## config.mk

```make
export PLATFORM = ihp-sg13g2
export DESIGN_NAME = ad7264_spi_responder
export DESIGN_NICKNAME = d
export VERILOG_FILES = /design/src/rtl/ad7264_spi_responder_pkg.sv /design/src/rtl/ad7264_spi_responder_edge_sync.sv /design/src/rtl/ad7264_spi_responder.sv
export SDC_FILE = /design/constraint.sdc
export NUM_CORES = 1
export LEC_CHECK = 0
export BUFFER_PORTS_ARGS = -buffer_cell sg13g2_buf_4
export CAP_MARGIN = 40
export CORE_ASPECT_RATIO = 0.7
export CORE_UTILIZATION = 50
export DETAILED_ROUTE_END_ITERATION = 12
export GPL_TIMING_DRIVEN = 1
export PLACE_DENSITY = 0.72
export SETUP_SLACK_MARGIN = 0.02
export SYNTH_ARGS = -nofsm -noshare
export SYNTH_HDL_FRONTEND = slang
export SYNTH_SLANG_ARGS = --single-unit
```

## constraint.sdc

```tcl
create_clock -name clk -period 1.58 [get_ports clk]
set_input_delay 0.079 -clock clk [delete_from_list [all_inputs] [get_ports clk]]
set_output_delay 0.079 -clock clk [all_outputs]
set_load 0.03 [all_outputs]
```

## src/rtl/ad7264_spi_responder_pkg.sv

```systemverilog
`default_nettype none
// ============================================================================
// Module      : ad7264_spi_responder_pkg
// Description : Shared widths, frame geometry defaults and FSM state encoding
//               for the AD7264 SPI responder.
// Revision    : 1.0 - initial release
// ============================================================================
package ad7264_spi_responder_pkg;

    localparam int AD7264_SAMPLE_W    = 14;
    localparam int AD7264_CTRL_W      = 16;
    localparam int AD7264_FRAME_BITS  = 32;
    localparam int AD7264_DATA_START  = 18;

    // Responder FSM encoding
    localparam logic [1:0] c_IDLE  = 2'd0;
    localparam logic [1:0] c_SHIFT = 2'd1;
    localparam logic [1:0] c_DONE  = 2'd2;

endpackage
`default_nettype wire

```

## src/rtl/ad7264_spi_responder_edge_sync.sv

```systemverilog
`default_nettype none
// ============================================================================
// Module      : spi_edge_sync
// Description : Brings SCLK, SS and MOSI into the clk domain through 2-flop
//               synchronizers and derives single-clk edge pulses.
// Ports       : clk, resetn        - system clock, async active-low reset
//               sclk, ss_n, mosi   - raw SPI pins
//               ss_n_sync          - synchronized slave select
//               mosi_sync          - synchronized MOSI, aligned with sclk pulses
//               sample_pulse       - SCLK edge on which MOSI is captured
//               drive_pulse        - SCLK edge on which MISO advances
//               ss_fall, ss_rise   - synchronized SS edges
// Revision    : 1.0 - initial release
// ============================================================================
module spi_edge_sync #(
    parameter bit CPOL = 1'b1,
    parameter bit CPHA = 1'b0
) (
    input  logic clk,
    input  logic resetn,
    input  logic sclk,
    input  logic ss_n,
    input  logic mosi,
    output logic ss_n_sync,
    output logic mosi_sync,
    output logic sample_pulse,
    output logic drive_pulse,
    output logic ss_fall,
    output logic ss_rise
);

    logic [2:0] r_sclk;
    logic [2:0] r_ss;
    logic [1:0] r_mosi;
    logic       w_lead;
    logic       w_trail;

    // SCLK history resets to its idle level so no edge is invented at reset
    // release. SS history resets low: if SS is still asserted when reset
    // lifts, no fall is seen and the responder will not join a frame halfway.
    always_ff @(posedge clk or negedge resetn) begin
        if (!resetn) begin
            r_sclk <= {3{CPOL}};
            r_ss   <= 3'b000;
            r_mosi <= 2'b00;
        end else begin
            r_sclk <= {r_sclk[1:0], sclk};
            r_ss   <= {r_ss[1:0], ss_n};
            r_mosi <= {r_mosi[0], mosi};
        end
    end

    assign w_lead  = (r_sclk[2] == CPOL) && (r_sclk[1] != CPOL);
    assign w_trail = (r_sclk[2] != CPOL) && (r_sclk[1] == CPOL);

    assign sample_pulse = CPHA ? w_trail : w_lead;
    assign drive_pulse  = CPHA ? w_lead  : w_trail;

    assign ss_n_sync = r_ss[1];
    assign ss_fall   = r_ss[2] & ~r_ss[1];
    assign ss_rise   = ~r_ss[2] & r_ss[1];
    assign mosi_sync = r_mosi[1];

endmodule
`default_nettype wire

```

## src/rtl/ad7264_spi_responder.sv

```systemverilog
`default_nettype none
// ============================================================================
// Module      : ad7264_spi_responder
// Description : Slave-side model of one AD7264 dual ADC. Captures the control
//               word from MOSI and returns two samples on MISO_A/MISO_B.
// Ports       : clk, resetn            - system clock (>= 4x SCLK), async reset
//               SCLK, SS, MOSI         - SPI from master (SS active low)
//               MISO_A, MISO_B         - serial results, miso_oe while driven
//               sampleA, sampleB       - parallel sample sources
//               ctrl_word, ctrl_valid  - last control word and update pulse
//               frame_done             - pulse after FRAME_BITS sample edges
//               frame_error            - pulse on SS release mid-frame
//               busy                   - high from SS fall until back in IDLE
// Revision    : 1.0 - initial release
// ============================================================================
module ad7264_spi_responder
    import ad7264_spi_responder_pkg::*;
#(
    parameter bit CPOL       = 1'b1,
    parameter bit CPHA       = 1'b0,
    parameter int FRAME_BITS = AD7264_FRAME_BITS,
    parameter int CTRL_BITS  = AD7264_CTRL_W,
    parameter int DATA_START = AD7264_DATA_START
) (
    input  logic                       clk,
    input  logic                       resetn,
    input  logic                       SCLK,
    input  logic                       SS,
    input  logic                       MOSI,
    output logic                       MISO_A,
    output logic                       MISO_B,
    output logic                       miso_oe,
    input  logic [AD7264_SAMPLE_W-1:0] sampleA,
    input  logic [AD7264_SAMPLE_W-1:0] sampleB,
    output logic [AD7264_CTRL_W-1:0]   ctrl_word,
    output logic                       ctrl_valid,
    output logic                       frame_done,
    output logic                       frame_error,
    output logic                       busy
);

    localparam int         c_TAIL       = FRAME_BITS - DATA_START - AD7264_SAMPLE_W;
    localparam logic [5:0] c_CTRL_END   = 6'(CTRL_BITS);
    localparam logic [5:0] c_CTRL_LAST  = 6'(CTRL_BITS - 1);
    localparam logic [5:0] c_FRAME_LAST = 6'(FRAME_BITS - 1);
    localparam logic [5:0] c_FRAME_END  = 6'(FRAME_BITS);

    logic                     w_ssSync;
    logic                     w_mosi;
    logic                     w_samplePulse;
    logic                     w_drivePulse;
    logic                     w_ssFall;
    logic                     w_ssRise;
    logic [FRAME_BITS-1:0]    w_loadA;
    logic [FRAME_BITS-1:0]    w_loadB;

    logic [1:0]               r_state;
    logic [5:0]               r_bitCnt;
    logic [CTRL_BITS-1:0]     r_ctrlShift;
    logic [AD7264_CTRL_W-1:0] r_ctrlWord;
    logic                     r_ctrlValid;
    logic                     r_frameDone;
    logic                     r_frameError;
    logic [FRAME_BITS-1:0]    r_shA;
    logic [FRAME_BITS-1:0]    r_shB;
    logic                     r_holdFirst;

    spi_edge_sync #(
        .CPOL (CPOL),
        .CPHA (CPHA)
    ) u_edgeSync (
        .clk          (clk),
        .resetn       (resetn),
        .sclk         (SCLK),
        .ss_n         (SS),
        .mosi         (MOSI),
        .ss_n_sync    (w_ssSync),
        .mosi_sync    (w_mosi),
        .sample_pulse (w_samplePulse),
        .drive_pulse  (w_drivePulse),
        .ss_fall      (w_ssFall),
        .ss_rise      (w_ssRise)
    );

    // Frame image: DATA_START leading zeros, the sample, then trailing zeros.
    // The shift registers themselves are the capture point, so a sample that
    // changes after SS fall cannot reach the current frame.
    assign w_loadA = FRAME_BITS'(sampleA) << c_TAIL;
    assign w_loadB = FRAME_BITS'(sampleB) << c_TAIL;

    always_ff @(posedge clk or negedge resetn) begin
        if (!resetn) begin
            r_state      <= c_IDLE;
            r_bitCnt     <= 6'd0;
            r_ctrlShift  <= '0;
            r_ctrlWord   <= '0;
            r_ctrlValid  <= 1'b0;
            r_frameDone  <= 1'b0;
            r_frameError <= 1'b0;
            r_shA        <= '0;
            r_shB        <= '0;
            r_holdFirst  <= 1'b0;
        end else begin
            r_ctrlValid  <= 1'b0;
            r_frameDone  <= 1'b0;
            r_frameError <= 1'b0;
            case (r_state)
                c_IDLE: begin
                    r_bitCnt <= 6'd0;
                    // Any SCLK edge coincident with the SS fall is dropped here.
                    if (w_ssFall) begin
                        r_shA       <= w_loadA;
                        r_shB       <= w_loadB;
                        r_ctrlShift <= '0;
                        // With CPHA=1 the first drive edge presents bit 0,
                        // which is already at the MSB, so it must not shift.
                        r_holdFirst <= CPHA;
                        r_state     <= c_SHIFT;
                    end
                end
                c_SHIFT: begin
                    if (w_ssRise) begin
                        r_frameError <= 1'b1;
                        r_bitCnt     <= 6'd0;
                        r_state      <= c_IDLE;
                    end else begin
                        if (w_samplePulse) begin
                            if (r_bitCnt < c_CTRL_END) begin
                                r_ctrlShift <= {r_ctrlShift[CTRL_BITS-2:0], w_mosi};
                            end
                            if (r_bitCnt == c_CTRL_LAST) begin
                                r_ctrlWord  <= AD7264_CTRL_W'({r_ctrlShift[CTRL_BITS-2:0], w_mosi});
                                r_ctrlValid <= 1'b1;
                            end
                            if (r_bitCnt == c_FRAME_LAST) begin
                                r_frameDone <= 1'b1;
                                r_state     <= c_DONE;
                            end
                            if (r_bitCnt != c_FRAME_END) begin
                                r_bitCnt <= r_bitCnt + 6'd1;
                            end
                        end
                        if (w_drivePulse) begin
                            if (r_holdFirst) begin
                                r_holdFirst <= 1'b0;
                            end else begin
                                r_shA <= {r_shA[FRAME_BITS-2:0], 1'b0};
                                r_shB <= {r_shB[FRAME_BITS-2:0], 1'b0};
                            end
                        end
                    end
                end
                c_DONE: begin
                    // Level test rather than edge so a release is never missed.
                    if (w_ssSync) begin
                        r_bitCnt <= 6'd0;
                        r_state  <= c_IDLE;
                    end
                end
                default: begin
                    r_state <= c_IDLE;
                end
            endcase
        end
    end

    assign miso_oe     = (r_state == c_SHIFT);
    assign MISO_A      = miso_oe & r_shA[FRAME_BITS-1];
    assign MISO_B      = miso_oe & r_shB[FRAME_BITS-1];
    assign busy        = (r_state != c_IDLE);
    assign ctrl_word   = r_ctrlWord;
    assign ctrl_valid  = r_ctrlValid;
    assign frame_done  = r_frameDone;
    assign frame_error = r_frameError;

endmodule
`default_nettype wire

```

==> results of run 1 <==
[what timing repair did]
action / CTS / global route
hold endpoints to repair: 6 / 7
hold buffers: 6 / 7
resized for setup: 1 / 1
setup endpoints to repair: 2 / 2
[per-stage QoR]
step	cell area, um^2	std cells	setup WS (ns)	hold slack [ns]
6_report	11800	597	0.178	0.0107
2_1_floorplan	8840	427	0.280	0.111
3_5_place_dp	9970	521	0.176	0.172
5_1_grt	11800	597	0.0340	-0.00169
3_3_place_gp	9970	520	0.277	0.171
4_1_cts	11700	590	0.0706	0.000129
[sequential cells by signal (all words and copies together) (netlist names)]
register           flops
r_shA                 32
r_shB                 32
ctrl_word             16
r_ctrlShift           15
r_bitCnt               6
u_edgeSync.r_sclk      3
u_edgeSync.r_ss        3
r_state                2
u_edgeSync.r_mosi      2
ctrl_valid             1
frame_done             1
frame_error            1
[worst paths after layout]
| kind | from | end | slack (ns) | depth (start not counted) |
|---|---|---|---|---|
| setup / recovery | r_state[1] | MISO_A | 0.18 | 6 |
| hold / removal | sampleB[9] | r_shB[9] | 0.01 | 3 |
| setup reg to reg | r_bitCnt[0] | ctrl_word[7] | 0.22 | 6 |
| hold reg to reg | u_edgeSync.r_sclk[0] | u_edgeSync.r_sclk[1] | 0.19 | 0 |
| max in group asynchronous | resetn | r_ctrlShift[1] | 1.11 | 3 |
| min in group asynchronous | resetn | r_shA[12] | 0.02 | 2 |
[power breakdown]
group          switching (mW)  total, mW  internal, mW
Sequential              0.146       4.61          4.46
Combinational           0.335      0.810         0.475
Clock                    1.17       4.19          3.02
Total                    1.65       9.61          7.96
[kinds of logic (layout without fill, tap and decap cells)]
| family | Yosys count | in the layout | synth area share (%) |
|---|---|---|---|
| XOR/XNOR | 2 | 2 | 0.328 |
| AO/OA/AOI/OAI | 67 | 67 | 7.16 |
| buffers and inverters | 47 | 217 | 3.57 |
| AND/OR/NAND/NOR | 129 | 129 | 11.6 |
| flip-flops | 114 | 114 | 63.2 |
| multiplexers | 68 | 68 | 14.1 |
[synth_stat cells (all sizes together) (4+ instances only)]
master | n | share of area [%]
and2 | 5 | 0.51
nand2 | 94 | 7.8
mux2 | 68 | 14
inv | 24 | 1.5
a22oi | 4 | 0.49
buf | 23 | 2.1
a21oi | 4 | 0.41
nand2b | 7 | 0.84
nor2 | 7 | 0.66
o21ai | 55 | 5.6
nand3 | 7 | 0.72
dfrbpq | 114 | 63
nor2b | 4 | 0.41
[final cells by class]
type	count	area, um^2	area share (%)
Multi-Input combinational cell	266	2940	25.0
Inverter	24	132	1.13
Sequential cell	114	5580	47.4
Timing Repair Buffer	130	1530	13.0
Clock inverter	14	76.2	0.647
Clock buffer	49	1500	12.8
[routing by layer]
metal	part of all wire (%)	vias to the layer above	global-route usage [%]
Metal1	-	1858	-
Metal2	52	1532	16.4
Metal3	47	41	11.9
Metal4	1.0	2	0
Metal5	0.021	-	0
[critical path: stages, from the launching register on]
cell,delay [ns]
dfrbpq_1,0.22
nand2b_2,0.15
inv_2,0.09
buf_2,0.15
buf_1,0.13
and2_1,0.11
buf_4,0.11
==> flow_metrics.py, run 1 <==
metrics = {
    "outcome": {
        "status": "complete, but fails checks",
        "violations": "fanout limit",
    },
    "layout": {
        "n_antenna_cell": 0,
        "area_delta_synth_final_pct": 33.2,
        "finalNetCount": 618,
        "n_fill_cell": 784,
        "final_common_cell": "dfrbpq_1",
        "final_cell_mix": "dfrbpq_1 (114), nand2_1 (93), mux2_1 (61), o21ai_1 (55), buf_4 (55)",
        "final_layout_size_suffix_gt1_share_pct": 22.6,
        "post-route-util_pct": 67.8,
    },
    "sta": {
        "tightest_slew_ns": 0.408,
        "rsz0062_at_grt": "false",
        "final-setup-viol-count": 0,
        "hold_violations": 0,
        "max_slew_margin_pct": 83.7,
        "setup_tns_ns": 0,
        "drv_fanout": 1,
        "drv_slew": 0,
        "period_minus_slack_ns": 1.40,
        "max_freq_mhz": 713,
        "skew_ns": 0.00657,
        "fin_crit_sh_pct": 88.8,
    },
    "clock_tree": {
        "cts_buffer_depth": 3,
        "htreeDepth": 5,
        "clk_latency_ns": 0.37,
        "clock-sinks": 114,
        "cts.clk_slew.worst_paths_ns": 0.03,
        "clockRootBuffer": "buf_8",
        "postCtsSetupBuffers": 0,
        "cts-buffers-inserted": 49,
        "cts_tree": "done",
    },
    "pwr": {
        "p_per_area_mw_per_mm2": 817,
        "power_mw": 9.61,
        "power.leakage_nw": 455,
        "vdd_ir_drop_max_mv": 18.3,
    },
    "synthesis": {
        "yosysWarnings": 1,
        "synthCells": 427,
        "dominantRegCellSynth": "dfrbpq_1",
        "avgSynthCellArea_um2": 20.7,
        "synthDistinctLibCells": 27,
        "ys_seq_elements": 114,
        "synth_area_mm2": 0.00884,
        "syn_nets": 460,
        "ys_seq_area_share_pct": 63.2,
    },
    "die": {
        "rows": 29,
        "die_x_um": 194,
        "num_tap_cells": 0,
        "initial_core_util_pct": 50.9,
        "io_pins": 56,
        "die_area_mm2": 0.0284,
        "die_y_um": 146,
        "core_mm2": 0.0174,
    },
    "critical_path": {
        "setup.worst_path.class": "flop to output port",
        "critPathCaptureType": "output port",
        "worst_setup_path_start_kind": "flop",
        "required_ns": 1.50,
        "worstPathMaxFanout": 8,
        "worstPathArrival_ns": 1.32,
    },
    "place": {
        "hpwlAfterDp_um": 9750,
        "place.gp.congestion": 0.505,
        "io_buffers": 55,
    },
    "detailed_routing": {
        "wl_per_cell_um": 23.6,
        "dr_wl_metal4_um": 147,
        "metal2_length_um": 7340,
        "dr_wl_metal3_um": 6620,
        "num_vias": 3433,
        "drt_iter0_drc": 140,
        "viasPerCell": 5.75,
        "drc_errors": 0,
        "detail-route-antenna-nets": 0,
        "firstDrtPassIters": 4,
        "drt_wl_total_um": 14100,
    },
    "global_route": {
        "grt_usage_pct": 6.99,
        "grt_pass1_wl_um": 23000,
        "antenna_found_initial": 0,
        "grt-ovfl-total": 0,
        "grt_max_degree": 17,
        "grt_pass1_vias": 3724,
    },
    "min_path": {
        "min_path_type": "input port to flop",
    },
    "flow_run": {
        "drv_cap": 0,
    },
}
Power figures use the tool's default switching activity.
==> run 2, diff against run 1 <==
--- a/config.mk
+++ b/config.mk
@@ -7,7 +7,7 @@
 export LEC_CHECK = 0
 export BUFFER_PORTS_ARGS = -buffer_cell sg13g2_buf_4
 export CAP_MARGIN = 40
-export CORE_ASPECT_RATIO = 0.7
+export CORE_MARGIN = 18
 export CORE_UTILIZATION = 50
 export DETAILED_ROUTE_END_ITERATION = 12
 export GPL_TIMING_DRIVEN = 1
==> constraint.sdc (replaced) <==
create_clock -name clk -period 1.7 [get_ports clk]
set_input_delay 0.085 -clock clk [delete_from_list [all_inputs] [get_ports clk]]
set_output_delay 0.085 -clock clk [all_outputs]
set_load 0.03 [all_outputs]
==> run 2 against run 1 <==
The run still ends with fanout limit unresolved. First-iteration DRC count rose by 19%. Sequential power fell by 7.4%. Flip-flop and latch count did not move. Global-route usage barely moved. Non-clock buffer count rose by 15. Setup slack got worse by 0.016 ns. Utilization fell by 0.95 points. Clock power fell by 47%. Largest cell class unchanged. Highest routed layer is now Metal4.
==> flow_metrics.py, run 2 (synthesis gave the netlist of run 1 again) <==
metrics = {
    "sta": {
        "max_slew_margin_pct": 82.1,
        "skew_ns": 0.00932,
        "fin_crit_sh_pct": 90.5,
        "period_minus_slack_ns": 1.54,
        "drv_slew": 0,
        "tightest_slew_ns": 0.448,
        "hold_violations": 0,
        "final-setup-viol-count": 0,
        "rsz0062_at_grt": "false",
        "drv_fanout": 1,
        "timing.hold.ws_ns": 0.136,
        "setup_tns_ns": 0,
        "max_freq_mhz": 650,
        "setup_slack_ns": 0.162,
    },
    "detailed_routing": {
        "dr_wl_metal4_um": 159,
        "dr_wl_metal3_um": 5910,
        "drt_wl_total_um": 13900,
        "drt_iter0_drc": 167,
        "firstDrtPassIters": 4,
        "detail-route-antenna-nets": 0,
        "viasPerCell": 5.66,
        "num_vias": 3464,
        "wl_per_cell_um": 22.7,
        "metal2_length_um": 7830,
        "drc_errors": 0,
    },
    "die": {
        "rows": 34,
        "initial_core_util_pct": 51.9,
        "io_pins": 56,
        "num_tap_cells": 0,
        "die_area_mm2": 0.0285,
        "die_x_um": 169,
        "core_mm2": 0.0170,
        "die_y_um": 169,
    },
    "flow_run": {
        "drv_cap": 0,
    },
    "layout": {
        "final_area_mm2": 0.0114,
        "n_fill_cell": 752,
        "final_cell_mix": "dfrbpq_1 (114), nand2_1 (93), buf_4 (89), mux2_1 (61), o21ai_1 (55)",
        "area_delta_synth_final_pct": 28.8,
        "final_layout_size_suffix_gt1_share_pct": 20.8,
        "layoutNonFillerInstCount": 612,
        "n_antenna_cell": 0,
        "finalNetCount": 633,
        "final_common_cell": "dfrbpq_1",
    },
    "critical_path": {
        "r2r_start": "r_bitCnt[0]",
        "worstPathMaxFanout": 8,
        "critPathLaunch": "r_state[1]",
        "worstPathArrival_ns": 1.45,
        "critPathCaptureType": "output port",
        "worst_setup_path_start_kind": "flop",
        "setup.worst_path.class": "flop to output port",
        "required_ns": 1.62,
    },
    "place": {
        "dpl_cell_area_mm2": 0.00992,
        "dp_cells": 517,
        "place.gp.congestion": 0.504,
        "io_buffers": 55,
        "hpwlAfterDp_um": 9460,
        "dpl_worst_slack_ns": 0.264,
    },
    "global_route": {
        "grt_max_degree": 17,
        "grt_pass1_vias": 3790,
        "grt_pass1_wl_um": 23200,
        "grt-ovfl-total": 0,
        "antenna_found_initial": 0,
        "grt_usage_pct": 6.94,
    },
    "clock_tree": {
        "cts-buffers-inserted": 49,
        "cts.clk_slew.worst_paths_ns": 0.03,
        "postCtsSetupBuffers": 0,
        "cts_tree": "done",
        "cts_buffer_depth": 3,
        "clock-sinks": 114,
        "htreeDepth": 5,
        "clk_latency_ns": 0.42,
        "clockRootBuffer": "buf_4",
    },
    "min_path": {
        "min_path_type": "input port to flop",
        "holdCritStartpoint": "MOSI",
    },
    "pwr": {
        "vdd_ir_drop_max_mv": 21.7,
        "p_per_area_mw_per_mm2": 638,
        "power.leakage_nw": 450,
    },
    "outcome": {
        "status": "complete, but fails checks",
        "violations": "fanout limit",
    },
}
## run 2: cell count changes in the layout (fill, tap and decap cells not counted)
cell,delta
buf_8,-18
inv_1,+1
buf_2,-7
dlygate4sd3_1,+19
buf_4,+34
buf_16,-16
inv_2,-1
buf_1,+3
## run 2: path summary, 6_finish.rpt
path / to / slack [ns] / cells after the start
min in group asynchronous: r_shB[0] / 0.38 / 3
min: u_edgeSync.r_mosi[0] / 0.14 / 2
min reg2reg: u_edgeSync.r_mosi[1] / 0.20 / 0
max in group asynchronous: r_ctrlShift[12] / 0.86 / 5
max reg2reg: ctrl_word[4] / 0.25 / 6
max: MISO_B / 0.16 / 7
## run 2: worst max-delay path, cell delays in order (launching register included)
cell	delay, ns
dfrbpq_1	0.23
nand2b_2	0.15
inv_1	0.08
buf_4	0.13
buf_2	0.12
buf_2	0.12
and2_1	0.11
buf_4	0.11
## run 2: layer usage
metal	GRT usage, %	vias to the layer above	part of all wire (%)
Metal1	-	1882	-
Metal2	18.1	1541	56
Metal3	10.5	41	43
Metal5	0	-	0
Metal4	0	0	1.1
## run 2: per-stage QoR
stage          util [%]  power (mW)
2_1_floorplan         -        4.77
3_3_place_gp       58.2        4.99
3_5_place_dp       58.2        5.02
4_1_cts            66.8        7.30
5_1_grt            66.8        7.56
6_report           66.8        7.26
## run 2: final cells by class
cell class | count | area, um^2 | area share (%)
clock buffer | 49 | 856 | 7.53
clock inverter | 14 | 76.2 | 0.670
inverter | 24 | 131 | 1.15
multi-input combinational | 266 | 2940 | 25.8
sequential | 114 | 5580 | 49.1
timing repair buffer | 145 | 1790 | 15.8
## run 2: timing repair
item,in CTS,in global routing
hold endpoints to repair,34,0
hold buffers,32,0
endpoints found under the setup margin,2,2
gates resized for setup,1,2
## run 2: where the power goes
group / internal (mW) / switching (mW)
combinational: 0.449 / 0.312
clock: 1.42 / 0.814
sequential: 4.14 / 0.132
total: 6.00 / 1.26
==> run 3, diff against run 2 <==
--- a/config.mk
+++ b/config.mk
@@ -5,9 +5,9 @@
 export SDC_FILE = /design/constraint.sdc
 export NUM_CORES = 1
 export LEC_CHECK = 0
+export ABC_AREA = 1
 export BUFFER_PORTS_ARGS = -buffer_cell sg13g2_buf_4
 export CAP_MARGIN = 40
-export CORE_MARGIN = 18
 export CORE_UTILIZATION = 50
 export DETAILED_ROUTE_END_ITERATION = 12
 export GPL_TIMING_DRIVEN = 1
==> run 3 against run 2 <==
The flow still finishes with violations (fanout limit). Synthesized area rose by 2.7%. Flip-flop and latch count did not move. Register-to-register slack improved by 0.14 ns. Wire length rose by 11%. Sequential share of layout area fell by 0.51 points. Final cell count rose by 19%. Critical path type unchanged. Critical endpoint is now miso_oe. Largest power group unchanged.
==> flow_metrics.py, run 3 <==
metrics = {
    "synthesis": {
        "avgSynthCellArea_um2": 16.9,
        "synthDistinctLibCells": 20,
        "synth_top_cell_area_share_pct": 61.5,
        "dominantRegCellSynth": "dfrbpq_1",
        "synthTopCellsByArea": "dfrbpq_1 (62%), nand2_1 (14%), o21ai_1 (12%)",
        "yosysWarnings": 1,
        "synth_area_leader_cell": "dfrbpq_1",
        "ys_top_cells_by_count": "nand2_1 (171), o21ai_1 (123), dfrbpq_1 (114), inv_1 (31), nand2b_1 (28)",
        "synth_area_mm2": 0.00907,
        "synthCells": 538,
        "ys_seq_elements": 114,
        "ys_seq_area_share_pct": 61.5,
        "syn_nets": 571,
        "yosysMostFrequentCell": "nand2_1",
    },
    "sta": {
        "drv_slew": 0,
        "max_slew_margin_pct": 90.8,
        "rsz0062_at_grt": "false",
        "max_freq_mhz": 661,
        "drv_fanout": 1,
        "setup_tns_ns": 0,
        "final-setup-viol-count": 0,
        "hold_violations": 0,
        "period_minus_slack_ns": 1.51,
        "tightest_slew_ns": 0.230,
        "fin_crit_sh_pct": 89.0,
        "skew_ns": 0.00637,
    },
    "place": {
        "io_buffers": 55,
        "place.gp.congestion": 0.495,
        "hpwlAfterDp_um": 10500,
        "dp_cells": 631,
    },
    "min_path": {
        "min_path_type": "input port to flop",
    },
    "layout": {
        "n_antenna_cell": 0,
        "finalNetCount": 747,
        "layoutNonFillerInstCount": 726,
        "n_fill_cell": 850,
        "area_delta_synth_final_pct": 26.7,
        "final_common_cell": "nand2_1",
        "final_cell_mix": "nand2_1 (171), o21ai_1 (123), dfrbpq_1 (114), buf_4 (89), buf_1 (62)",
        "final_layout_size_suffix_gt1_share_pct": 16.3,
    },
    "global_route": {
        "grt-ovfl-total": 0,
        "grt_pass1_vias": 4224,
        "antenna_found_initial": 0,
        "grt_pass1_wl_um": 26200,
        "grt_usage_pct": 7.78,
        "grt_max_degree": 17,
    },
    "die": {
        "io_pins": 56,
        "die_x_um": 170,
        "core_mm2": 0.0178,
        "die_area_mm2": 0.0288,
        "die_y_um": 170,
        "initial_core_util_pct": 51.0,
        "num_tap_cells": 0,
        "rows": 35,
    },
    "pwr": {
        "power_mw": 7.45,
        "vdd_ir_drop_max_mv": 8.68,
        "power.leakage_nw": 478,
        "p_per_area_mw_per_mm2": 647,
    },
    "critical_path": {
        "required_ns": 1.62,
        "worstPathMaxFanout": 8,
        "critPathCaptureType": "output port",
        "worst_setup_path_start_kind": "flop",
        "worstPathArrival_ns": 1.43,
        "setup.worst_path.class": "flop to output port",
    },
    "detailed_routing": {
        "drc_errors": 0,
        "viasPerCell": 5.64,
        "wl_per_cell_um": 21.3,
        "num_vias": 4094,
        "drt_iter0_drc": 238,
        "detail-route-antenna-nets": 0,
        "firstDrtPassIters": 4,
        "drt_wl_total_um": 15500,
    },
    "clock_tree": {
        "clock-sinks": 114,
        "cts_tree": "done",
        "cts-buffers-inserted": 49,
        "cts.clk_slew.worst_paths_ns": 0.04,
        "clk_latency_ns": 0.42,
        "postCtsSetupBuffers": 0,
        "clockRootBuffer": "buf_4",
        "htreeDepth": 5,
        "cts_buffer_depth": 3,
    },
    "outcome": {
        "violations": "fanout limit",
        "status": "complete, but fails checks",
    },
    "flow_run": {
        "drv_cap": 0,
    },
}
==> run 3: changes by cell type in the layout (fill, tap and decap cells not counted), moves of 3 or more <==
cell,change
inv_1,+7
a21oi_1,+3
nand2b_1,+23
a22oi_1,-4
nor2_1,+5
nand2_1,+78
and2_1,-5
o21ai_1,+68
buf_1,+14
mux2_1,-61
mux2_2,-7
==> run 3: cells by family after synthesis <==
family / after synthesis / share of synthesized area (%)
buf+inv: 65 / 5.96
simple gates: 229 / 19.5
compound gates: 130 / 13.0
flops: 114 / 61.5
==> run 3: stage by stage <==
step	hold slack, ns	util [%]	worst slack (ns)	instance area (um^2)
floorplan	0.117	-	0.642	9070
global placement	0.178	56.5	0.446	10000
detailed placement	0.179	56.5	0.372	10000
CTS	0.121	64.7	0.0564	11500
global route	0.107	64.7	0.0412	11500
finish	0.140	64.7	0.188	11500
==> run 3: timing repair <==
action                                 4_1_cts  5_1_grt
gates resized for setup                      1        2
setup endpoints to repair                    1        1
endpoints found under the hold margin       38        0
hold buffers                                32        0
==> run 3: final cells by class <==
type	count	area [um^2]	area share [%]
Sequential cell	114	5580	48.6
Multi-Input combinational cell	359	2950	25.6
Timing Repair Buffer	158	1860	16.2
Clock buffer	49	856	7.45
Inverter	32	176	1.53
Clock inverter	14	76.2	0.663
==> run 3: path summary, 6_finish.rpt <==
kind	end	start	cells past startpoint	slack, ns
min reg2reg	u_edgeSync.r_ss[1]	u_edgeSync.r_ss[0]	0	0.20
max in group asynchronous	ctrl_word[15]	resetn	4	0.90
min	u_edgeSync.r_mosi[0]	MOSI	2	0.14
max reg2reg	r_shA[17]	r_state[1]	8	0.39
min in group asynchronous	r_shA[2]	resetn	2	0.26
max	miso_oe	r_state[1]	6	0.19
==> run 3: metal layers <==
layer	share of wire (%)	up-vias	track usage (%)	wire, um
Metal1	-	2198	-	-
Metal2	55	1826	20.4	8520
Metal3	43	70	11.6	6610
Metal4	2.1	0	0.174	326
Metal5	0	-	0	0
==> run 3: report_power, final <==
part	switching [mW]	internal [mW]
Combinational	0.505	0.398
Clock	0.830	1.42
Sequential	0.137	4.16
Total	1.47	5.97
==> run 3: worst max-delay path: stages (launching register included) <==
cell and delay, ns:
dfrbpq_1 0.22, nor2_2 0.12, buf_2 0.15, buf_2 0.12, buf_1 0.12, buf_2 0.15, buf_4 0.13
